--- config.mk ---
export PLATFORM = asap7
export DESIGN_NAME = prog_sequencer
export DESIGN_NICKNAME = d
export VERILOG_FILES = /design/src/rtl/prog_sequencer.sv
export SDC_FILE = /design/constraint.sdc
export NUM_CORES = 1
export LEC_CHECK = 0
export ABC_AREA = 1
export BUFFER_PORTS_ARGS = -buffer_cell BUFx2_ASAP7_75t_R
export CAP_MARGIN = 15
export CORE_UTILIZATION = 45
export CORNER = TC
export CTS_BUF_LIST = BUFx4_ASAP7_75t_R BUFx8_ASAP7_75t_R
export DETAILED_ROUTE_END_ITERATION = 7
export PLACE_DENSITY = 0.69
export SKIP_CTS_REPAIR_TIMING = 1
export SLEW_MARGIN = 20
export SYNTH_ARGS = -nofsm -noshare
export SYNTH_HDL_FRONTEND = slang
export SYNTH_SLANG_ARGS = --single-unit
--- constraint.sdc ---
# times in ps, capacitances in fF
create_clock -name Clk -period 320 [get_ports Clk]
set_clock_uncertainty 5 [all_clocks]
set_input_delay 16 -clock Clk [delete_from_list [all_inputs] [get_ports Clk]]
set_output_delay 16 -clock Clk [all_outputs]
set_load 10 [all_outputs]
--- src/rtl/prog_sequencer.sv ---
// rtl/prog_sequencer.sv - fetch/sequencing controller for the 9-bit accumulator core
//
// Owns the program counter and the two-cycle mode registers consumed by the
// control decoder. It runs the Start/Done handshake and keeps a saturating
// RUN-cycle counter with a watchdog that forces completion.
//
// Ports:
//   Clk, Reset_n          clock (rising edge), asynchronous active-low reset
//   Start                 start request level; a fall starts a run, a rise leaves DONE
//   Stall                 freeze PC/mode registers this cycle
//   Ack                   decoder "program done"
//   BranchEn/BranchTarget decoder absolute branch
//   NextState             decoder next mode (00 regular, 01 target, 10 immediate)
//   PrevInstructionIn     decoder instruction to remember
//   ProgCtr               instruction ROM address
//   CurrState             current mode, to decoder
//   PrevInstruction       previous-instruction register, to decoder
//   Run                   high only in RUN; gates architectural write enables
//   Done, Timeout         program finished / finish forced by the watchdog
//   CycleCount            RUN cycles elapsed (saturating)

module prog_sequencer #(
  parameter int unsigned         PC_W    = 9,
  parameter logic [PC_W-1:0]     INIT_PC = '0,
  parameter int unsigned         CNT_W   = 16,
  parameter int unsigned         TIMEOUT = 16'hFFFF
) (
  input  logic             Clk,
  input  logic             Reset_n,
  input  logic             Start,
  input  logic             Stall,
  input  logic             Ack,
  input  logic             BranchEn,
  input  logic [PC_W-1:0]  BranchTarget,
  input  logic [1:0]       NextState,
  input  logic [8:0]       PrevInstructionIn,
  output logic [PC_W-1:0]  ProgCtr,
  output logic [1:0]       CurrState,
  output logic [8:0]       PrevInstruction,
  output logic             Run,
  output logic             Done,
  output logic             Timeout,
  output logic [CNT_W-1:0] CycleCount
);

  typedef enum logic [1:0] {
    S_IDLE = 2'b00,
    S_RUN  = 2'b01,
    S_DONE = 2'b10
  } state_e;

  // Count value seen in the last RUN cycle before the watchdog fires.
  localparam logic [CNT_W-1:0] CNT_LAST = CNT_W'(TIMEOUT - 1);

  state_e           state_q, state_d;
  logic             start_q;
  logic [PC_W-1:0]  pc_q, pc_d;
  logic [1:0]       mode_q, mode_d;
  logic [8:0]       prev_q, prev_d;
  logic             done_q, done_d;
  logic             timeout_q, timeout_d;
  logic [CNT_W-1:0] cnt_q, cnt_d;
  logic [CNT_W-1:0] cnt_inc;

  always_ff @(posedge Clk or negedge Reset_n) begin
    if (!Reset_n) begin
      state_q   <= S_IDLE;
      start_q   <= 1'b0;
      pc_q      <= INIT_PC;
      mode_q    <= 2'b00;
      prev_q    <= '0;
      done_q    <= 1'b0;
      timeout_q <= 1'b0;
      cnt_q     <= '0;
    end else begin
      state_q   <= state_d;
      start_q   <= Start;
      pc_q      <= pc_d;
      mode_q    <= mode_d;
      prev_q    <= prev_d;
      done_q    <= done_d;
      timeout_q <= timeout_d;
      cnt_q     <= cnt_d;
    end
  end

  // Saturating increment: all-ones holds rather than wrapping to zero.
  assign cnt_inc = (cnt_q == '1) ? cnt_q : cnt_q + CNT_W'(1);

  always_comb begin
    state_d   = state_q;
    pc_d      = pc_q;
    mode_d    = mode_q;
    prev_d    = prev_q;
    done_d    = done_q;
    timeout_d = timeout_q;
    cnt_d     = cnt_q;

    unique case (state_q)
      S_IDLE: begin
        done_d = 1'b0;
        // The start-fall branch also reloads, covering a one-cycle Start
        // pulse out of DONE where the high-level hold never ran in IDLE.
        if (Start || start_q) begin
          pc_d      = INIT_PC;
          mode_d    = 2'b00;
          cnt_d     = '0;
          timeout_d = 1'b0;
        end
        if (!Start && start_q) begin
          state_d = S_RUN;
        end
      end

      S_RUN: begin
        if (Start) begin
          state_d   = S_IDLE;
          pc_d      = INIT_PC;
          mode_d    = 2'b00;
          cnt_d     = '0;
          timeout_d = 1'b0;
        end else begin
          cnt_d = cnt_inc;
          if (Ack) begin
            state_d   = S_DONE;
            done_d    = 1'b1;
            timeout_d = 1'b0;
          end else if (cnt_q == CNT_LAST) begin
            state_d   = S_DONE;
            done_d    = 1'b1;
            timeout_d = 1'b1;
          end else if (!Stall) begin
            pc_d   = BranchEn ? BranchTarget : pc_q + PC_W'(1);
            // Mode 11 is not a legal decoder output; fall back to regular.
            mode_d = (NextState == 2'b11) ? 2'b00 : NextState;
            prev_d = PrevInstructionIn;
          end
        end
      end

      S_DONE: begin
        // Only a fresh rising edge leaves DONE; a level already high is ignored.
        if (Start && !start_q) begin
          state_d = S_IDLE;
          done_d  = 1'b0;
        end
      end

      default: begin
        state_d = S_IDLE;
      end
    endcase
  end

  assign ProgCtr         = pc_q;
  assign CurrState       = mode_q;
  assign PrevInstruction = prev_q;
  assign Run             = (state_q == S_RUN);
  assign Done            = done_q;
  assign Timeout         = timeout_q;
  assign CycleCount      = cnt_q;

endmodule

Word-level counts from Yosys, hierarchy flattened. Index checks and enable logic that the tools add are counted.

Bits in registers: 41. Word-level logic and storage cells: 76.

Add/subtract/negate cells: 2. Eq/ne operators: 15. Muxes and demuxes: 33. Bitwise operators: 4. Reduce and logical (&&, ||, !) cells: 14.

Operators with widths (count): 9-bit 2-to-1 mux (6); 16-bit 2-to-1 mux (3); 16-bit == test (second input constant) (2); 16-bit case mux with 2 select lines (1); 2-bit 2-to-1 mux (11); 9-bit case mux with 2 select lines (1); 16-bit by 1-bit adder with 16-bit output (second input constant) (1); 3-bit inequality test (second input constant) (4); 5-bit AND reduction (2); 9-bit by 1-bit adder with 9-bit output (second input constant) (1); 3-bit AND reduction (3); 2-bit inequality test (second input constant) (4); 1-bit 2-to-1 mux (7); 2-bit case mux with 3 select lines (1); 2-bit == test (second input constant) (2); 4-bit by 3-bit inequality test with 1-bit output (second input constant) (1); 1-bit inverter (4); 2-bit case mux with 2 select lines (1); 4-bit AND reduction (1); 3-bit by 2-bit inequality test with 1-bit output (second input constant) (1); 1-bit case mux with 3 select lines (1); 3-bit nonzero test (1); 2-bit by 1-bit == test with 1-bit output (second input constant) (1); 1-bit logical AND (2); other kinds (5) (6).

Depth between registers and ports, before layout. Gate-level depths: netlist of the first run.

Word-level depth: 7. Gate-level depth with buffers: 9. Depth with buffers taken out: 8.

Worst setup path after synthesis of the first run. Ideal clock, no wire load.

Kind: register to register. Start point: register cnt_q[0], in the netlist CycleCount[0]. End point: register pc_q[7], in the netlist ProgCtr[7]. Library setup time: 26.1 ps. Arrival time: 266.0 ps. Data required time: 288.9 ps. Path slack: 22.9 ps. Cell stages (with the launch flop): 9. Buffers on the path: 1. Period minus slack after synthesis: 297.1 ps. Path through: DFFASRHQNx1 INVx3 NOR2x1 NAND2x1 NOR2x1 AOI21x1 NAND2x2 BUFx3 OAI21x1.

Cells in the longest elaborated chain, start to end: 3.

Ends and longest elaborated chain: from (decl) (line 62) `logic [CNT_W-1:0] cnt_q, cnt_d;`; from (signal assigned) (line 83) `cnt_q <= cnt_d;`; 16-bit == test (line 128) `end else if (cnt_q == CNT_LAST) begin`; 3-bit inequality test (no line); 5-bit AND reduction (no line); to (signal assigned) (line 78) `pc_q <= pc_d;`; to (decl) (line 57) `logic [PC_W-1:0] pc_q, pc_d;`.

Every way passes these cells. A chain may end at the register's enable or synchronous reset.

Worst setup path in the final report of the first run.
Start point: register cnt_q[0], in the netlist CycleCount[0]. End point: register cnt_q[13], in the netlist CycleCount[13].

Cells in the longest elaborated chain, start to end: 4. Elaborated cells on any way between the ends: 7. Those cells by class: add/sub: 1; eq/ne: 2; mux: 3; reduce/logical: 1.

Ends and longest elaborated chain: 16-bit by 1-bit adder with 16-bit output (line 88) `assign cnt_inc = (cnt_q == '1) ? cnt_q : cnt_q + CNT_W'(1);`; 16-bit 2-to-1 mux (line 88); 16-bit 2-to-1 mux (line 116) `if (Start) begin`; 16-bit case mux with 2 select lines (line 99) `unique case (state_q)`.

Several ways; a longest one is shown, not always the timed one. The select of a mux whose other input is x is not followed.

==> results of run 1 <==
## cells in the mapped netlist (all sizes together)
library cell | count | area [sq um]
AO21 | 13 | 1.14
AND3 | 3 | 0.262
OAI22 | 2 | 0.292
INV | 56 | 2.54
BUF | 11 | 1.25
OA211 | 1 | 0.117
AND4 | 2 | 0.219
XNOR2 | 1 | 0.160
AO31 | 1 | 0.233
NOR2 | 41 | 3.88
NAND2 | 44 | 4.43
DFFASRHQN | 41 | 15.5
OAI21 | 26 | 3.03
NAND3 | 2 | 0.321
XOR2 | 14 | 2.25
AOI21 | 16 | 1.87
TIEHI | 1 | 0.0437
AO22 | 8 | 1.17
AND2 | 4 | 0.350
OA21 | 4 | 0.408
NOR3 | 2 | 0.321
OR3 | 3 | 0.262
OR2 | 1 | 0.0875
## final cells by class
class	count	area, sq um	share of cell area, %
Multi-Input combinational cell	188	20.8	40.0
Sequential cell	41	15.5	29.9
Timing Repair Buffer	114	8.56	16.5
Inverter	56	2.54	4.88
Tap cell	68	1.98	3.81
Tie cell	41	1.79	3.45
Clock buffer	5	0.510	0.982
Clock inverter	3	0.262	0.505
## metrics by stage
step                hold WS, ps  power [uW]  setup slack [ps]
global route               1.29         610              5.41
floorplan                 -10.2         440              22.9
CTS                       -44.1         585              15.9
detailed placement         22.6         497              19.3
finish                    -2.49         589              15.1
global placement           23.0         494              22.3
## flip-flops by register name, summed over array words and instances, names as in the netlist
name             count
ProgCtr              9
CurrState            2
state_q              2
Timeout              1
PrevInstruction      9
CycleCount          16
Done                 1
start_q              1
## metal layers
metal  vias to the layer above  share of wire, %  wire (microns)
M7                           -                 0               0
M6                           0                 0               0
M5                           0               5.5              42
M4                          45               7.2              55
M3                         123                50             381
M2                        1573                38             289
M1                        1178                 -               -
## power by group through the flow
| stage | Combinational (uW) | Sequential (uW) | Clock (uW) |
|---|---|---|---|
| after global routing | 331 | 183 | 95.3 |
| after floorplan | 257 | 183 | 0 |
| after global placement | 310 | 184 | 0 |
| after detailed placement | 312 | 184 | 0 |
| final | 319 | 181 | 89.7 |
| after CTS | 313 | 181 | 90.9 |
## cell families (layout without fill, tap and decap cells)
logic type	count (synthesis)	count (layout)	share of synthesized area, %
buffers and inverters	67	178	9.44
XOR/XNOR	15	15	5.99
AND/OR/NAND/NOR	102	102	25.2
flip-flops	41	41	38.7
other	1	41	0.109
AO/OA/AOI/OAI	71	71	20.5
## worst register-to-register path: cells and delay by family, from the launching register on
| kind | cells | stage delay [ps] |
|---|---|---|
| flip-flops | 1 | 89 |
| buffers and inverters | 1 | 37 |
| AO/OA/AOI/OAI | 2 | 39 |
| AND/OR/NAND/NOR | 5 | 129 |
## cells in the final DEF, fill, tap and decap left out, drive strengths merged
| master | n |
|---|---|
| AND4 | 2 |
| BUF | 119 |
| AND3 | 3 |
| AOI21 | 16 |
| AND2 | 4 |
| OR3 | 3 |
| OA211 | 1 |
| OA21 | 4 |
| TIEHI | 41 |
| OR2 | 1 |
| OAI22 | 2 |
| AO31 | 1 |
| XNOR2 | 1 |
| XOR2 | 14 |
| DFFASRHQN | 41 |
| NOR3 | 2 |
| NOR2 | 41 |
| NAND2 | 44 |
| NAND3 | 2 |
| AO21 | 13 |
| OAI21 | 26 |
| INV | 59 |
| AO22 | 8 |
## path summary, 6_finish.rpt
kind	start	end	slack (ps)	depth (start not counted)
min in group Clk	BranchTarget[1]	ProgCtr[1]$_DFFE_PN0P_	2	5
min reg2reg	PrevInstruction[1]$_DFFE_PN0P_	PrevInstruction[1]$_DFFE_PN0P_	52	1
min	Reset_n	CycleCount[10]$_DFFE_PN0P_	-2	2
max in group asynchronous	Reset_n	ProgCtr[7]$_DFFE_PN0P_	270	2
max	CycleCount[0]$_DFFE_PN0P_	CycleCount[13]$_DFFE_PN0P_	15	8
max reg2reg	CycleCount[0]$_DFFE_PN0P_	CycleCount[13]$_DFFE_PN0P_	15	8
==> summary.md, run 1 <==
| Metric | Value |
|---|---|
| Clock root buffer | BUFx4 |
| WL final | around 770 microns |
| Crit path required time | approximately 370 ps |
| Drt initial violations | 73 |
| Worst VDD drop | 3500 uV |
| Worst-Margin Slew | 187 ps |
| Area of the die | approximately 130 sq um |
| Register area share after synthesis | 38.7% |
| Core Footprint | roughly 86 sq um |
| First-pass iteration count of the detailed router | 2 |
| Row count | 34 |
| Pwr Density | ~11,000 nW/um^2 |
| Die Width | around 11 microns |
| Sw frac | between 50% and 60% |
| Port Buffers | 64 |
| Arrival time worst endpoint | around 350 ps |
| Design area | roughly 52 sq um |
| CP startpoint kind | register |
| Failing checks | negative hold slack |
| Largest net degree at the start of global routing | 42 |
| Worst-path clk slew | around 27 ps |
| Worst slew margin | about two fifths |
| Gate Count Post-Synth | between 200 and 300 |
| Internal power | 281 uW |
| Yosys warnings | 1 |
| Slew Limit Fails | 0 |
| DR vias/cell | 5.66 |
| M3 Use GR | 14.1% |
| Crit path largest cell delay | a little under 90 ps |
| Top Family by Delay on Critical Path | simple AND/OR/NAND/NOR gates |
| Routed len/inst | 1.49 microns |
| Final setup viols | 0 |
| TritonCTS clock tree | done |
| Synth unique cells | 31 |
| Setup_tns | 0 ps |
| Crit-path slowest cell | DFFASRHQNx1 |
| Synthesized area | approximately 40 sq um |
| Initial core utilization | a little under half |
| Max FO, Critical Path | 7 |
| Finished Core Util | about three fifths |
| Crit end category | register |
| Combinational Power Share | between 50% and 60% |
| GR Layer Usage M2 | roughly 15% |
| Total CTS buffers | 5 |
| Clock Tree Buf Depth | 2 |
| RSZ-0062 raised after global routing | no |
| Fraction of layout cells with a size suffix above 1 | 39.5% |
| Fmax | 3.28 GHz |
| HP Class | in2async |
| Routability congestion estimate | 0.520 |
| Drt drc | 0 |
| Vias in the first global route | around 2,700 |
| Placed cell areas | 48.5 sq um |
| Crit path cell chain | NOR2x2 -> NAND2x2 -> NOR2x2 -> NAND2x2 -> AOI21x1 -> BUFx3 -> NAND2x1 -> OAI21x1 |
| GRT busiest layer | M2 |
| Avg Cell Area, Syn | 0.135 sq um |
| Clock share of power | around 15% |
| Global-route track usage on M4 | around 2.3% |
| Max-Cap Viols | 0 |
| Crit path kind | reg2reg |
| Synth Register Bits | between 40 and 50 |
| First-pass GRT wire length | ~1200 microns |
| Via count | 2,919 |
| Diode count | 0 |
| # IOs | 65 |
| Clock latency on the worst-skew pair | about 57 ps |
| Grt ovf | 0 |
| Final #Nets | 473 |
| Routed Antenna Nets | 0 |
| Fin. Hold Viols | 5 |
| Net Sw Power | approximately 310 uW |
| H-Tree Level Count | 2 |
| Outcome | finished, violations left |
| Period utilization | roughly 95% |
| Min cycle time layout | a little over 300 ps |
| Final non-filler cell total | between 500 and 600 |
| Static leakage | slightly below 0.04 uW |
| Layout area overhead | 29.4% |
| Clock sink count | a little over 40 |
| Die Y | between 10 and 15 microns |
| Final-layout fill cell count | just under 500 |
| Total GRT Usage | about 6.9% |
| Placed Cells | 471 |
| Smallest hold slack | -2.49 ps |
| Post-DP HPWL | 581 microns |
| CP bufs+invs | 1 |
| Part of the power in registers | 30.7% |
(Power assumes the default switching activity.)
==> run 2: changes to the inputs <==
--- a/config.mk
+++ b/config.mk
@@ -12,6 +12,7 @@
 export CORNER = TC
 export CTS_BUF_LIST = BUFx4_ASAP7_75t_R BUFx8_ASAP7_75t_R
 export DETAILED_ROUTE_END_ITERATION = 7
+export MAX_ROUTING_LAYER = M5
 export PLACE_DENSITY = 0.69
 export SKIP_CTS_REPAIR_TIMING = 1
 export SLEW_MARGIN = 20
==> run 2 against run 1 <==
  * The run still ends with negative hold slack unresolved
  * Clock power up 5.8%
  * First-iteration DRC count shrank 21%
  * Count of clock-buffer cells in the layout grew 1
  * Cell area unchanged
  * Cell count fell by 0.19%
  * Die area is the same
  * Sequential share of layout area is the same
  * Sequential power is essentially flat
  * Critical path depth unchanged
  * Power rose by 0.71%
  * Fmax about the same
  * Via count is 1.8% lower
  * Largest cell class unchanged
  * Largest power group unchanged
==> summary.md, run 2 (synthesized netlist as in run 1, its figures left out) <==
| Metric | Value |
|---|---|
| Vias in the first global route | 2,777 (was 2,714) |
| First-pass iteration count of the detailed router | 2 (unchanged) |
| Crit path kind | reg2reg (unchanged) |
| Clock root buffer | BUFx4 (unchanged) |
| Grt ovf | 0 (unchanged) |
| Initial core utilization | 46.6% (unchanged) |
| Largest net degree at the start of global routing | 42 (unchanged) |
| DR vias/cell | 5.57 (was 5.66) |
| Worst VDD drop | 4060 uV (was 3500 uV) |
| Worst slew margin | 44.0% (was 41.6%) |
| CP startpoint kind | register (unchanged) |
| Arrival time worst endpoint | 351 ps (about the same) |
| Min cycle time layout | 305 ps (about the same) |
| Final #Nets | 472 (was 473) |
| Fraction of layout cells with a size suffix above 1 | 39.4% (was 39.5%) |
| HP Class | in2async (unchanged) |
| Clock latency on the worst-skew pair | 57 ps (about the same) |
| Crit end category | register (unchanged) |
| Commonest non-fill, non-tap cell in the layout | BUFx2 (unchanged) |
| Final-layout fill cell count | 481 (was 482) |
| Total GRT Usage | 8.99% (was 6.94%) |
| Routed len/inst | 1.43 microns (was 1.49 microns) |
| First-pass GRT wire length | 1210 microns (about the same) |
| Core Footprint | 86.3 sq um (unchanged) |
| Finished Core Util | 60.3% (unchanged) |
| Worst-Margin Slew | 179 ps (was 187 ps) |
| Clock sink count | 41 (unchanged) |
| Commonest non-fill, non-tap cells in the layout | BUFx2 (100), INVx1 (51), DFFASRHQNx1 (41), TIEHIx1 (41), NOR2x1 (36) (was BUFx2 (101), INVx1 (51), DFFASRHQNx1 (41), TIEHIx1 (41), NOR2x1 (36)) |
| Clock Tree Buf Depth | 2 (unchanged) |
| Reg2reg end | CycleCount[13]$_DFFE_PN0P_ (unchanged) |
| RSZ-0062 raised after global routing | no (unchanged) |
| Static leakage | 0.0395 uW (was 0.0394 uW) |
| TritonCTS clock tree | done (unchanged) |
| WL final | 739 microns (was 769 microns) |
| Total CTS buffers | 5 (unchanged) |
| Port Buffers | 64 (unchanged) |
| Fmax | 3.28 GHz (about the same) |
| Diode count | 0 (unchanged) |
| Pwr Density | 11,400 nW/um^2 (was 11,300 nW/um^2) |
| Die Y | 11.4 microns (unchanged) |
| Slew Limit Fails | 0 (unchanged) |
| Post-DP HPWL | 577 microns (was 581 microns) |
| # IOs | 65 (unchanged) |
| Final setup viols | 0 (unchanged) |
| Placed cell areas | 48.5 sq um (unchanged) |
| Via count | 2,867 (was 2,919) |
| Crit path required time | 365 ps (was 366 ps) |
| H-Tree Level Count | 2 (unchanged) |
| Drt drc | 0 (unchanged) |
| Layout area overhead | 29.4% (unchanged) |
| FF-to-FF path depth | 8 (unchanged) |
| Period utilization | 95.4% (was 95.3%) |
| Worst reg2reg startpoint | CycleCount[0]$_DFFE_PN0P_ (unchanged) |
| Worst-path clk slew | 26 ps (was 27 ps) |
| Max reg flops | 16 (unchanged) |
| Die Width | 11.4 microns (unchanged) |
| Smallest hold slack | -1.80 ps (was -2.49 ps) |
| Outcome | finished, violations left (unchanged) |
| Drt initial violations | 58 (was 73) |
| Failing checks | negative hold slack (unchanged) |
| Max FO, Critical Path | 7 (unchanged) |
| Row count | 34 (unchanged) |
| Max-Cap Viols | 0 (unchanged) |
| Setup_tns | 0 ps (unchanged) |
| Design area | 52.0 sq um (unchanged) |
| Routed Antenna Nets | 0 (unchanged) |
| Routability congestion estimate | 0.554 (was 0.520) |
| Reg2Reg Setup Slack | 15 ps (about the same) |
| Area of the die | 131 sq um (unchanged) |
| Fin. Hold Viols | 4 (was 5) |
-- run 2: final cells by class --
type / count / area [sq um] / area share [%]
Clock inverter: 2 / 0.160 / 0.309
Sequential cell: 41 / 15.5 / 29.9
Timing Repair Buffer: 113 / 8.49 / 16.3
Multi-Input combinational cell: 188 / 20.8 / 40.0
Clock buffer: 6 / 0.685 / 1.32
Inverter: 56 / 2.54 / 4.88
Tie cell: 41 / 1.79 / 3.45
Tap cell: 68 / 1.98 / 3.81
-- run 2: worst max-delay path, stage by stage, from the launching register on --
cell         delay (ps)
DFFASRHQNx1          90
NOR2x2               33
NAND2x2              30
NOR2x2               29
NAND2x2              16
AOI21x1              25
BUFx3                36
NAND2x1              16
OAI21x1              13
-- run 2: how the worst max path moves through the flow --
stage	depth (start not counted)	start	end
after CTS	8	CycleCount[0]$_DFFE_PN0P_	CycleCount[13]$_DFFE_PN0P_
after global routing	8	CycleCount[0]$_DFFE_PN0P_	CycleCount[13]$_DFFE_PN0P_
final	8	CycleCount[0]$_DFFE_PN0P_	CycleCount[13]$_DFFE_PN0P_
after floorplan	8	CycleCount[0]$_DFFE_PN0P_	ProgCtr[7]$_DFFE_PN0P_
after detailed placement	6	state_q[0]$_DFFE_PN0P_	CurrState[0]$_DFFE_PN0P_
after global placement	8	CycleCount[0]$_DFFE_PN0P_	CycleCount[13]$_DFFE_PN0P_
-- run 2: stage by stage --
step | cells | total power [uW] | worst slack, ps
6_report | 515 | 593 | 14.9
5_1_grt | 515 | 612 | 4.76
4_1_cts | 479 | 589 | 16.3
3_5_place_dp | 471 | 496 | 20.3
3_3_place_gp | 471 | 494 | 22.2
2_1_floorplan | 337 | 440 | 22.9
-- run 2: per-layer routing --
layer	share of wire, %	global-route usage (%)	vias to the layer above	routed length, microns
M1	-	-	1176	-
M2	41	15.5	1541	305
M3	49	14.0	105	365
M4	4.5	1.53	45	33
M5	4.7	2.64	0	35
M6	0	-	0	0
M7	0	-	-	0
-- run 2: report_power, final --
group	leakage (uW)	switching [uW]	internal, uW
clock network	0.00101	53.3	41.6
logic	0.0321	223	94.4
registers	0.00637	27.5	153
total	0.0395	304	289
